--- src/rtl/fifo_uart_drain.sv ---
// Drains a synchronous FIFO one word at a time onto an asynchronous serial line.
// Optional even-parity bit enabled by defining FIFO_UART_DRAIN_PARITY_EN.
module fifo_uart_drain #(
  parameter int WIDTH        = 8,
  parameter int CLKS_PER_BIT = 4
) (
  input  logic             clk,
  input  logic             reset,
  input  logic             enable,
  input  logic             fifo_empty,
  input  logic [WIDTH-1:0] fifo_data,
  output logic             fifo_rd,
  output logic             tx,
  output logic             busy,
  output logic             frame_done,
  output logic [15:0]      frame_count
);

  localparam int BAUD_W = (CLKS_PER_BIT > 1) ? $clog2(CLKS_PER_BIT) : 1;
  localparam int IDX_W  = (WIDTH > 1) ? $clog2(WIDTH) : 1;
  localparam logic [BAUD_W-1:0] BAUD_LAST = BAUD_W'(CLKS_PER_BIT - 1);
  localparam logic [IDX_W-1:0]  IDX_LAST  = IDX_W'(WIDTH - 1);

`ifdef FIFO_UART_DRAIN_PARITY_EN
  typedef enum logic [2:0] {IDLE, POP, LOAD, START, DATA, PARITY, STOP} state_t;
`else
  typedef enum logic [2:0] {IDLE, POP, LOAD, START, DATA, STOP} state_t;
`endif

  state_t             state_reg, state_next;
  logic [BAUD_W-1:0]  baud_reg;
  logic [IDX_W-1:0]   idx_reg;
  logic [WIDTH-1:0]   shift_reg;
  logic [15:0]        frame_count_reg;
  logic               bit_end;
  logic               timed;
`ifdef FIFO_UART_DRAIN_PARITY_EN
  logic               parity_reg;
`endif

  assign bit_end     = (baud_reg == BAUD_LAST);
  assign timed       = (state_reg != IDLE) && (state_reg != POP) && (state_reg != LOAD);
  assign frame_count = frame_count_reg;

  always_ff @(posedge clk or negedge reset) begin
    if (!reset) begin
      state_reg       <= IDLE;
      baud_reg        <= '0;
      idx_reg         <= '0;
      shift_reg       <= '0;
      frame_count_reg <= '0;
`ifdef FIFO_UART_DRAIN_PARITY_EN
      parity_reg      <= 1'b0;
`endif
    end else begin
      state_reg <= state_next;

      // Counters restart on every state entry; DATA reuses the baud counter per bit.
      if (state_next != state_reg || !timed || bit_end)
        baud_reg <= '0;
      else
        baud_reg <= baud_reg + 1'b1;

      if (state_next != state_reg)
        idx_reg <= '0;
      else if (state_reg == DATA && bit_end)
        idx_reg <= idx_reg + 1'b1;

      // FIFO read latency is one cycle, so the popped word is valid in LOAD.
      if (state_reg == LOAD) begin
        shift_reg  <= fifo_data;
`ifdef FIFO_UART_DRAIN_PARITY_EN
        parity_reg <= ^fifo_data;
`endif
      end else if (state_reg == DATA && bit_end) begin
        shift_reg <= shift_reg >> 1;
      end

      if (frame_done)
        frame_count_reg <= frame_count_reg + 16'd1;
    end
  end

  always_comb begin
    state_next = state_reg;
    fifo_rd    = 1'b0;
    tx         = 1'b1;
    busy       = 1'b1;
    frame_done = 1'b0;
    case (state_reg)
      IDLE: begin
        busy = 1'b0;
        if (enable && !fifo_empty)
          state_next = POP;
      end
      POP: begin
        fifo_rd    = 1'b1;
        state_next = LOAD;
      end
      LOAD: state_next = START;
      START: begin
        tx = 1'b0;
        if (bit_end)
          state_next = DATA;
      end
      DATA: begin
        tx = shift_reg[0];
        if (bit_end && idx_reg == IDX_LAST)
`ifdef FIFO_UART_DRAIN_PARITY_EN
          state_next = PARITY;
`else
          state_next = STOP;
`endif
      end
`ifdef FIFO_UART_DRAIN_PARITY_EN
      PARITY: begin
        tx = parity_reg;
        if (bit_end)
          state_next = STOP;
      end
`endif
      STOP: begin
        if (bit_end) begin
          frame_done = 1'b1;
          state_next = IDLE;
        end
      end
      default: state_next = IDLE;
    endcase
  end

endmodule

--- config.mk ---
export PLATFORM = asap7
export DESIGN_NAME = fifo_uart_drain
export DESIGN_NICKNAME = d
export VERILOG_FILES = /design/src/rtl/fifo_uart_drain.sv
export SDC_FILE = /design/constraint.sdc
export NUM_CORES = 1
export LEC_CHECK = 0
export ABC_AREA = 1
export ABC_CLOCK_PERIOD_IN_PS = 470
export BUFFER_PORTS_ARGS = -buffer_cell BUFx4_ASAP7_75t_R
export CAP_MARGIN = 0
export CORE_ASPECT_RATIO = 1.2
export CORE_MARGIN = 1
export CORE_UTILIZATION = 44
export CORNER = BC
export CTS_BUF_LIST = BUFx8_ASAP7_75t_R
export CTS_CLUSTER_DIAMETER = 8
export DETAILED_ROUTE_END_ITERATION = 8
export PLACE_DENSITY_LB_ADDON = 0.25
export SYNTH_ARGS = -nofsm -noshare
export SYNTH_HDL_FRONTEND = slang
export SYNTH_SLANG_ARGS = --single-unit
--- constraint.sdc ---
# times in ps, capacitances in fF
create_clock -name clk -period 470 [get_ports clk]
set_input_delay 94 -clock clk [delete_from_list [all_inputs] [get_ports clk]]
set_output_delay 94 -clock clk [all_outputs]
set_load 2 [all_outputs]
=== Yosys cells after proc, flatten, opt, wreduce, memory -nomap -nowiden ===
Cells that the tools add are included.

* Output and inout port bits: 20
* Logic and storage cells: 46
* Register bits after elaboration: 32

* Muxes and demuxes: 15
* Eq/ne operators: 10
* $add $sub $neg: 3
* Reduce and logical (&&, ||, !) cells: 13

{| class="wikitable"
|+ Operators with widths
! cell !! number
|-
| $mux 3 || 6
|-
| $pmux 3 s6 || 1
|-
| $add 16x1->16 const B || 1
|-
| $mux 8 || 2
|-
| $eq 3x3->1 const B || 3
|-
| $eq 3x2->1 const B || 2
|-
| $logic_and 1x1->1 || 5
|-
| $mux 1 || 4
|-
| $reduce_bool 2->1 || 2
|-
| $add 3x1->3 const B || 1
|-
| $eq 3x1->1 const B || 1
|-
| $logic_not 3->1 || 1
|-
| $ne 3x1->1 const B || 1
|-
| $ne 3x2->1 const B || 1
|-
| $ne 3x3->1 || 1
|-
| $reduce_bool 3->1 || 1
|-
| $add 2x1->2 const B || 1
|-
| $eq 2x2->1 const B || 1
|-
| $logic_not 1->1 || 2
|-
| $logic_or 1x1->1 || 2
|-
| $mux 2 || 1
|-
| $pmux 1 s2 || 1
|}

=== Logic depth before layout (Yosys ltp) ===
Gate-level depths: netlist of run 1.

* Depth after elaboration: 8
* Mapped depth: 9

=== Least setup slack after synthesis of run 1 ===
Ideal clock, no wire load.

* Path type: reg-to-output
* Start point: reg state_reg[0]
* End point: out tx
* Setup slack: 251.9 ps
* Path buffers: 0
* Arrival time: 124.1 ps
* Data required time: 376.0 ps
* Stages on the path, launching flop included: 4
* Cell sequence: DFFASRHQNx1 AND2x2 AO21x1 NAND2x1

* Longest elaborated chain between the ends: 2
* Elaborated cells between the ends (all ways): 3
* Classes of those cells: eq/ne (2); mux (1)

{| class="wikitable"
|+ Ends and longest elaborated chain
! item !! RTL line !! text
|-
| start: declaration || 30 || <nowiki>state_t state_reg, state_next;</nowiki>
|-
| start signal: assignment || 56 || <nowiki>state_reg <= state_next;</nowiki>
|-
| $eq 3x3->1 or $eq 3x2->1 (tied branches) || 90 || <nowiki>case (state_reg)</nowiki>
|-
| $pmux 1 s2 (*) || 90 ||
|-
| end: declaration || 13 || <nowiki>output logic tx,</nowiki>
|}

Every way passes the cells marked *; elsewhere a longest branch is shown, timed or not.

=== Final worst setup path of run 1 ===
* Start point: reg state_reg[1]
* End point: out tx

The elaborated chain is that of the path after synthesis.

==> out/metrics.csv, run 1 <==
metric,value,unit
outcome,"complete, no violations",
DRC,0,
Routed WL,391,um
Fmax,3590,MHz
maximum VDD drop,2.19,mV
final net count,249,
Yosys top cell area share,0.468,
Die Y,10.4,um
Clock Root Buffer,BUFx8,
CTS H-Tree Depth,2,
CP Data Required Time,376,ps
Tmin final,279,ps
antenna cells,0,
Synth top cells by count,"DFFASRHQNx1, INVx1, NOR2x1",
DP Wirelength,307,um
ANT nets after route,0,
Max Slew Vio Count,0,
DR vias/cell,5.37,
"Hold Vio Cnt, Final",0,
M2 wire length,136,um
die width,9.01,um
CTS Hold Bufs,0,
CP startpoint kind,register,
Worst Skew,1.72,ps
max-cap violation count,0,
All-Layer GR Usage,0.0575,
placed cells,290,
Cell Rows,30,
Slew @ Worst Pin,79.6,ps
Largest register FFs,16,
RSZ-0062 raised after global routing,no,
Placed Area,31.8,um^2
synthesized flop and latch total,32,
Post-Syn Instances,171,
via count,1600,
first-pass GRT wire length,691,um
fill count,306,
DR iter-0 viols,22,
DIE AREA,93.7,um^2
top-count cell post-synth,DFFASRHQNx1,
Synthesis Warnings,1,
Post-CTS Resized,0,
Synth area leaders,"DFFASRHQNx1, NOR2x1, XOR2x2",
CTS Sinks,32,
dominant cell type by area after synthesis,DFFASRHQNx1,
Hold Crit Class,register to register,
M4 WL,38,um
"CTS clk-pin slew, worst paths",11,ps
Worst Path Max Fanout,9,
Synth Cell Area,25.9,um^2
Finished Core Util,0.587,
Rel. slew slack,0.751,
Avg WL per Cell,1.31,um
largest net degree at the start of global routing,33,
"Seq/Total Area, Yosys",0.468,
CP endpoint kind,primary output,
vias in the first global route,1597,
top-level I/O count,32,
core outline area,56.4,um^2
number of non-filler instances in the completed layout,298,
GR Overflow Total,0,
syn_area_per_cell,0.152,um^2
final instance area,33.1,um^2
Leakage,16.2,nW
final period utilization,0.593,
share of cells above drive strength 1,0.336,
TNS Setup,0,ps
gpl congestion,0.552,
top_reg_cell synth,DFFASRHQNx1,
Top Layer Used,M5,
TritonCTS Buffers,5,
unique cell type count in the Yosys netlist,32,
power per cell area,10200,nW/um^2
CTS tree,built,
worst skew pair latency,36,ps
Post-CTS Setup Repair Bufs,0,
ys async rst share,1.00,
CP Class,register to primary output,
DR WL M3,203,um
deepest clock path buffer count,2,
Final setup viols,0,
Initial Util,0.459,
DR pass1 iterations,2,
I/O Buffers,31,
Syn-to-layout area delta,27.8,%
Worst EP arrival,185,ps
## cells by family after synthesis
logic type,synth area share
xor+xnor,0.0624
buf+inv,0.0737
compound gates,0.134
simple gates,0.260
other cells,0.00169
flops,0.468
## critical path, stage by stage, from the launching register on
cell	delay [ps]
DFFASRHQNx1	68
AND2x2	33
AO21x1	20
NAND2x1	8
BUFx4	20
## power breakdown
part | switching [mW] | internal (mW)
logic | 0.0598 | 0.0569
clock network | 0.0368 | 0.0680
registers | 0.0185 | 0.0967
total | 0.115 | 0.222
## placed cells by master (no fill, tap or decap), types with 4 or more instances in the layout
cell type    netlist  routed
OAI21x1            5       5
NOR2x1            17      17
NAND2x1           12      12
AND2x2             8       8
OA21x2             4       4
NOR2x2             5       5
XOR2x2             9       9
BUFx8              0       7
AO21x1            12      12
INVx1             27      27
NAND2x2            5       5
BUFx4              0      31
TIEHIx1            1      32
AO22x1             6       6
DFFASRHQNx1       32      32
## layer usage
| layer | track usage | up-vias |
|---|---|---|
| M1 | - | 637 |
| M2 | 0.121 | 880 |
| M3 | 0.114 | 66 |
| M4 | 0.0279 | 17 |
| M5 | 0.0197 | 0 |
| M6 | 0 | 0 |
| M7 | 0 | - |
## final timing paths
check                                from              end  slack (ps)  depth (start not counted)
max in group asynchronous           reset     shift_reg[7]         386                          1
setup reg to reg             state_reg[2]  frame_count[15]         268                          8
setup / recovery             state_reg[1]               tx         191                          4
hold / removal             frame_count[5]   frame_count[5]          43                          1
min in group asynchronous           reset  frame_count[10]          68                          1
hold reg to reg            frame_count[5]   frame_count[5]          43                          1
## final cells by class
type,instances,area [um^2],area share
clock buffer,7,1.22,0.0370
clock inverter,1,0.0729,0.00220
inverter,31,1.55,0.0467
multi-input combinational,104,11.8,0.357
sequential,32,12.1,0.366
tap,60,1.75,0.0528
tie,32,1.40,0.0423
timing repair buffer,31,3.16,0.0955
## metrics by stage
stage               worst slack [ps]  power (mW)  hold slack, ps
floorplan                        252       0.217            41.1
global placement                 232       0.233            42.8
detailed placement               231       0.234            43.0
CTS                              192       0.339            43.2
global route                     186       0.350            45.4
finish                           191       0.337            42.7
(Power assumes the default switching activity.)
==> run 2, diff against run 1 <==
--- a/config.mk
+++ b/config.mk
@@ -6,7 +6,7 @@
 export NUM_CORES = 1
 export LEC_CHECK = 0
 export ABC_AREA = 1
-export ABC_CLOCK_PERIOD_IN_PS = 470
+export ABC_CLOCK_PERIOD_IN_PS = 273
 export BUFFER_PORTS_ARGS = -buffer_cell BUFx4_ASAP7_75t_R
 export CAP_MARGIN = 0
 export CORE_ASPECT_RATIO = 1.2
==> constraint.sdc (replaced) <==
# times in ps, capacitances in fF
create_clock -name clk -period 273 [get_ports clk]
set_input_delay 54.6 -clock clk [delete_from_list [all_inputs] [get_ports clk]]
set_output_delay 54.6 -clock clk [all_outputs]
set_load 2 [all_outputs]
==> run 2 against run 1 <==
Against the previous run: non-clock buffer count unchanged; via count grew 1.3%; total power grew 73%; largest power group unchanged.
==> out/metrics.csv, run 2 (synthesis gave the netlist of run 1 again) <==
metric,value,unit,change
M2 wire length,148,um,+8.8%
ANT nets after route,0,,unchanged
Post-CTS Setup Repair Bufs,0,,unchanged
Gate power share,0.344,,-0.002
Routed WL,404,um,+3.3%
Initial Util,0.459,,unchanged
Clock Root Buffer,BUFx8,,
fill count,310,,+1.3%
power per cell area,17600,nW/um^2,+73%
gpl congestion,0.533,,-3.4%
Fmax,4220,MHz,
DR iter-0 viols,13,,-41%
DP Wirelength,314,um,+2.4%
"CTS clk-pin slew, worst paths",11,ps,about the same
Int Pwr,0.381,mW,+72%
Critical Path Source,state_reg[0],,
top-level I/O count,32,,unchanged
CP endpoint kind,primary output,,
M4 WL,42,um,+11%
Avg WL per Cell,1.36,um,+3.3%
maximum VDD drop,4.49,mV,+100%
CTS Sinks,32,,unchanged
TNS Setup,0,ps,unchanged
via count,1620,,+1.3%
core outline area,56.4,um^2,unchanged
CTS tree,built,,
share of cells above drive strength 1,0.336,,unchanged
DR WL M3,200,um,-1.5%
hold slack final,29.2,ps,-13.5 ps
DRC,0,,unchanged
Worst EP arrival,182,ps,-2 ps
DR vias/cell,5.44,,+1.3%
CP startpoint kind,register,,
max-cap violation count,0,,unchanged
worst skew pair latency,35,ps,about the same
"Hold Vio Cnt, Final",0,,unchanged
Tmin final,237,ps,
Final setup viols,0,,unchanged
I/O Buffers,31,,unchanged
Leakage,16.2,nW,unchanged
DIE AREA,93.7,um^2,unchanged
Cell Rows,30,,unchanged
CTS H-Tree Depth,2,,unchanged
most frequent cells in the layout,"DFFASRHQNx1, TIEHIx1, BUFx4, INVx1, NOR2x1",,
Max Slew Vio Count,0,,unchanged
Rel. slew slack,0.760,,+0.00862
TritonCTS Buffers,5,,unchanged
register-to-register setup slack,71,ps,-198 ps
Slew @ Worst Pin,76.8,ps,-2.76 ps
Syn-to-layout area delta,27.8,%,unchanged
r2r startpoint,state_reg[2],,
RSZ-0062 raised after global routing,no,,
switch share,0.344,,+0.00239
Critical Path Sink,tx,,
Largest register FFs,16,,unchanged
Worst Skew,1.36,ps,-0.362 ps
CTS Hold Bufs,0,,unchanged
die width,9.01,um,unchanged
Seq pwr share,0.342,,about the same
Switch Pwr,0.200,mW,+74%
Worst Path Max Fanout,5,,-4
Die Y,10.4,um,unchanged
All-Layer GR Usage,0.0575,,about the same
largest net degree at the start of global routing,33,,unchanged
GR Overflow Total,0,,unchanged
final period utilization,0.868,,
Clock Power Share,0.314,,+0.003
outcome,"complete, no violations",,
CP Class,register to primary output,,
final net count,249,,unchanged
Reg2Reg Depth,8,,unchanged
DR pass1 iterations,2,,unchanged
antenna cells,0,,unchanged
Post-CTS Resized,0,,unchanged
deepest clock path buffer count,2,,unchanged
R2R Path End,frame_count[15],,
Hold Crit Class,input pin to asynchronous set/reset pin,,
first-pass GRT wire length,691,um,unchanged
vias in the first global route,1568,,-1.8%
CP Data Required Time,218,ps,-158 ps
[run 2: routing by layer]
metal	GRT usage	vias up	share of wire
M3	0.114	69	0.50
M2	0.119	895	0.37
M1	-	636	-
M6	0	0	0
M4	0.0297	20	0.10
M5	0.0206	0	0.032
M7	0	-	0
[run 2: layout make-up]
type	count	area, um^2	area share
Clock buffer	7	1.22	0.0370
Tie cell	32	1.40	0.0423
Clock inverter	1	0.0729	0.00220
Sequential cell	32	12.1	0.366
Timing Repair Buffer	31	3.16	0.0955
Tap cell	60	1.75	0.0528
Multi-Input combinational cell	104	11.8	0.357
Inverter	31	1.55	0.0467
[run 2: worst min path at each step]
stage,end,cells past startpoint
after floorplan,baud_reg[0],0
after global placement,frame_count[5],1
after detailed placement,frame_count[5],1
after CTS,frame_count[10],1
after global routing,frame_count[10],1
final,frame_count[10],1
[run 2: critical path, cell delays in order (launching register included)]
cell	delay, ps
DFFASRHQNx1	66
AND2x2	34
AO21x1	19
NAND2x1	8
BUFx4	19
[run 2: power groups by stage]
stage	sequential (mW)	clock [mW]	combinational, mW
3_5_place_dp	0.202	0	0.200
5_1_grt	0.201	0.190	0.211
4_1_cts	0.199	0.185	0.201
2_1_floorplan	0.192	0	0.182
3_3_place_gp	0.201	0	0.200
6_report	0.199	0.183	0.200
[run 2: through the flow]
stage / cells / instance area [um^2] / util / total power [mW] / setup WS [ps]
after floorplan: 202 / 27.3 / - / 0.374 / 83.3
after global placement: 290 / 31.8 / 0.564 / 0.401 / 72.9
after detailed placement: 290 / 31.8 / 0.564 / 0.402 / 72.1
after CTS: 298 / 33.1 / 0.587 / 0.585 / 35.2
after global routing: 298 / 33.1 / 0.587 / 0.602 / 31.0
final: 298 / 33.1 / 0.587 / 0.582 / 36.1
==> run 3, diff against run 2 <==
==> constraint.sdc (replaced) <==
# times in ps, capacitances in fF
create_clock -name clk -period 273 [get_ports clk]
set_input_delay 27.3 -clock clk [delete_from_list [all_inputs] [get_ports clk]]
set_output_delay 27.3 -clock clk [all_outputs]
set_load 2 [all_outputs]
==> run 3 against run 2 <==
Against the previous run: fmax grew 13%; non-clock buffer count is the same; clock skew grew 0.65 ps; global-route usage grew 0.084 points; die area is the same; final cell count is the same; combinational power is essentially flat; first-iteration DRC count shrank 31%; critical path depth is the same; sequential share of layout area grew 0.23 points; critical path type unchanged.
==> out/metrics.csv, run 3 (synthesis gave the netlist of run 1 again) <==
metric,value,unit,change
outcome,"complete, no violations",,
core outline area,56.4,um^2,unchanged
most frequent cells in the layout,"DFFASRHQNx1, TIEHIx1, BUFx4, INVx1, NOR2x1",,
Clock Root Buffer,BUFx8,,
first-pass GRT wire length,692,um,+0.14%
CP Data Required Time,246,ps,+27 ps
TritonCTS Buffers,5,,unchanged
ANT nets after route,0,,unchanged
Max Slew Vio Count,0,,unchanged
DR iter-0 viols,9,,-4
Final setup viols,0,,unchanged
CTS tree,built,,
Power Total,0.555,mW,-4.6%
largest net degree at the start of global routing,33,,unchanged
deepest clock path buffer count,2,,unchanged
DR pass1 iterations,3,,+1
power per cell area,16900,nW/um^2,-4.0%
share of cells above drive strength 1,0.336,,unchanged
Tmin final,210,ps,-26.4 ps
CP startpoint kind,register,,
Switch Pwr,0.203,mW,+1.2%
die width,9.01,um,unchanged
TNS Setup,0,ps,unchanged
final net count,249,,unchanged
Cell Rows,30,,unchanged
Gate power share,0.360,,+0.016
Largest register FFs,16,,unchanged
Routed WL,390,um,-3.5%
Seq pwr share,0.358,,+0.016
vias in the first global route,1591,,+1.5%
Critical Path Slowest Stage Cell,DFFASRHQNx1,,
max-cap violation count,0,,unchanged
DRC,0,,unchanged
Clock Power Share,0.281,,-0.033
Rel. slew slack,0.761,,+0.000955
Leakage,16.0,nW,-1.3%
via count,1604,,-0.99%
DR vias/cell,5.38,,-0.99%
switch share,0.365,,+0.0211
GR Overflow Total,0,,unchanged
CTS Hold Bufs,0,,unchanged
"CTS clk-pin slew, worst paths",11,ps,about the same
gpl congestion,0.537,,+0.68%
top-level I/O count,32,,unchanged
crit-path cells,AND2x2 -> AO21x1 -> NAND2x1 -> BUFx4,,
CTS Sinks,32,,unchanged
Post-CTS Setup Repair Bufs,0,,unchanged
Avg WL per Cell,1.31,um,-3.5%
fill count,338,,+9.0%
RSZ-0062 raised after global routing,no,,
maximum VDD drop,2.89,mV,-36%
final period utilization,0.771,,-0.0966
Worst Skew,2.01,ps,+0.652 ps
Syn-to-layout area delta,27.0,%,
"Hold Vio Cnt, Final",0,,unchanged
DIE AREA,93.7,um^2,unchanged
CP Class,register to primary output,,
worst skew pair latency,36,ps,about the same
Die Y,10.4,um,unchanged
antenna cells,0,,unchanged
Worst Path Max Fanout,9,,+4
Slew @ Worst Pin,76.5,ps,-0.306 ps
"slowest stage delay, CP",68,ps,+2 ps
Hold Crit Class,input pin to asynchronous set/reset pin,,
Int Pwr,0.352,mW,-7.7%
All-Layer GR Usage,0.0584,,+0.000841
Post-CTS Resized,0,,unchanged
Worst EP arrival,183,ps,about the same
CTS H-Tree Depth,2,,unchanged
DP Wirelength,313,um,-0.45%
I/O Buffers,31,,unchanged
Fmax,4750,MHz,+13%
CP endpoint kind,primary output,,
Initial Util,0.459,,unchanged
-- run 3: cell type report --
cell class / instances / area (um^2) / share of cell area
clock buffer: 5 / 0.875 / 0.0266
clock inverter: 3 / 0.219 / 0.00664
inverter: 31 / 1.55 / 0.0469
multi-input combinational: 104 / 11.8 / 0.360
sequential: 32 / 12.1 / 0.368
tap: 60 / 1.75 / 0.0531
tie: 32 / 1.40 / 0.0425
timing repair buffer: 31 / 3.16 / 0.0961
-- run 3: power by group through the flow --
stage | Combinational (mW) | Sequential [mW] | Clock (mW)
2_1_floorplan | 0.182 | 0.192 | 0
3_3_place_gp | 0.199 | 0.201 | 0
3_5_place_dp | 0.200 | 0.202 | 0
4_1_cts | 0.201 | 0.199 | 0.159
5_1_grt | 0.212 | 0.201 | 0.164
6_report | 0.200 | 0.199 | 0.156
-- run 3: layer usage --
metal	part of all wire	global-route usage	routed length, um
M2	0.36	0.122	139
M3	0.51	0.113	198
M4	0.10	0.0293	39
M5	0.036	0.0242	14
M6	0	0	0
M7	0	0	0
-- run 3: path summary, 6_finish.rpt --
path / from / to / slack [ps] / cells past startpoint
min in group clk: fifo_data[7] / shift_reg[7] / 11 / 2
worst max-delay path: state_reg[1] / tx / 63 / 4
worst max register to register: state_reg[2] / frame_count[15] / 72 / 8
worst min-delay path: reset / frame_count[10] / 2 / 1
worst min register to register: frame_count[5] / frame_count[5] / 44 / 1
max in group asynchronous: reset / shift_reg[3] / 257 / 1
-- run 3: worst max-delay path, delay by kind of cell (launching register included) --
family          cells  cell delay, ps
flops               1              68
simple gates        2              40
buf+inv             1              20
compound gates      1              19
-- run 3: stage by stage --
step / std cells / util / instance area, um^2 / setup slack [ps] / hold slack (ps)
2_1_floorplan: 202 / - / 27.3 / 83.3 / 10.4
3_3_place_gp: 290 / 0.564 / 31.8 / 74.3 / 39.0
3_5_place_dp: 290 / 0.564 / 31.8 / 73.8 / 39.0
4_1_cts: 298 / 0.583 / 32.9 / 61.8 / 2.43
5_1_grt: 298 / 0.583 / 32.9 / 56.3 / 0.942
6_report: 298 / 0.583 / 32.9 / 62.5 / 1.61
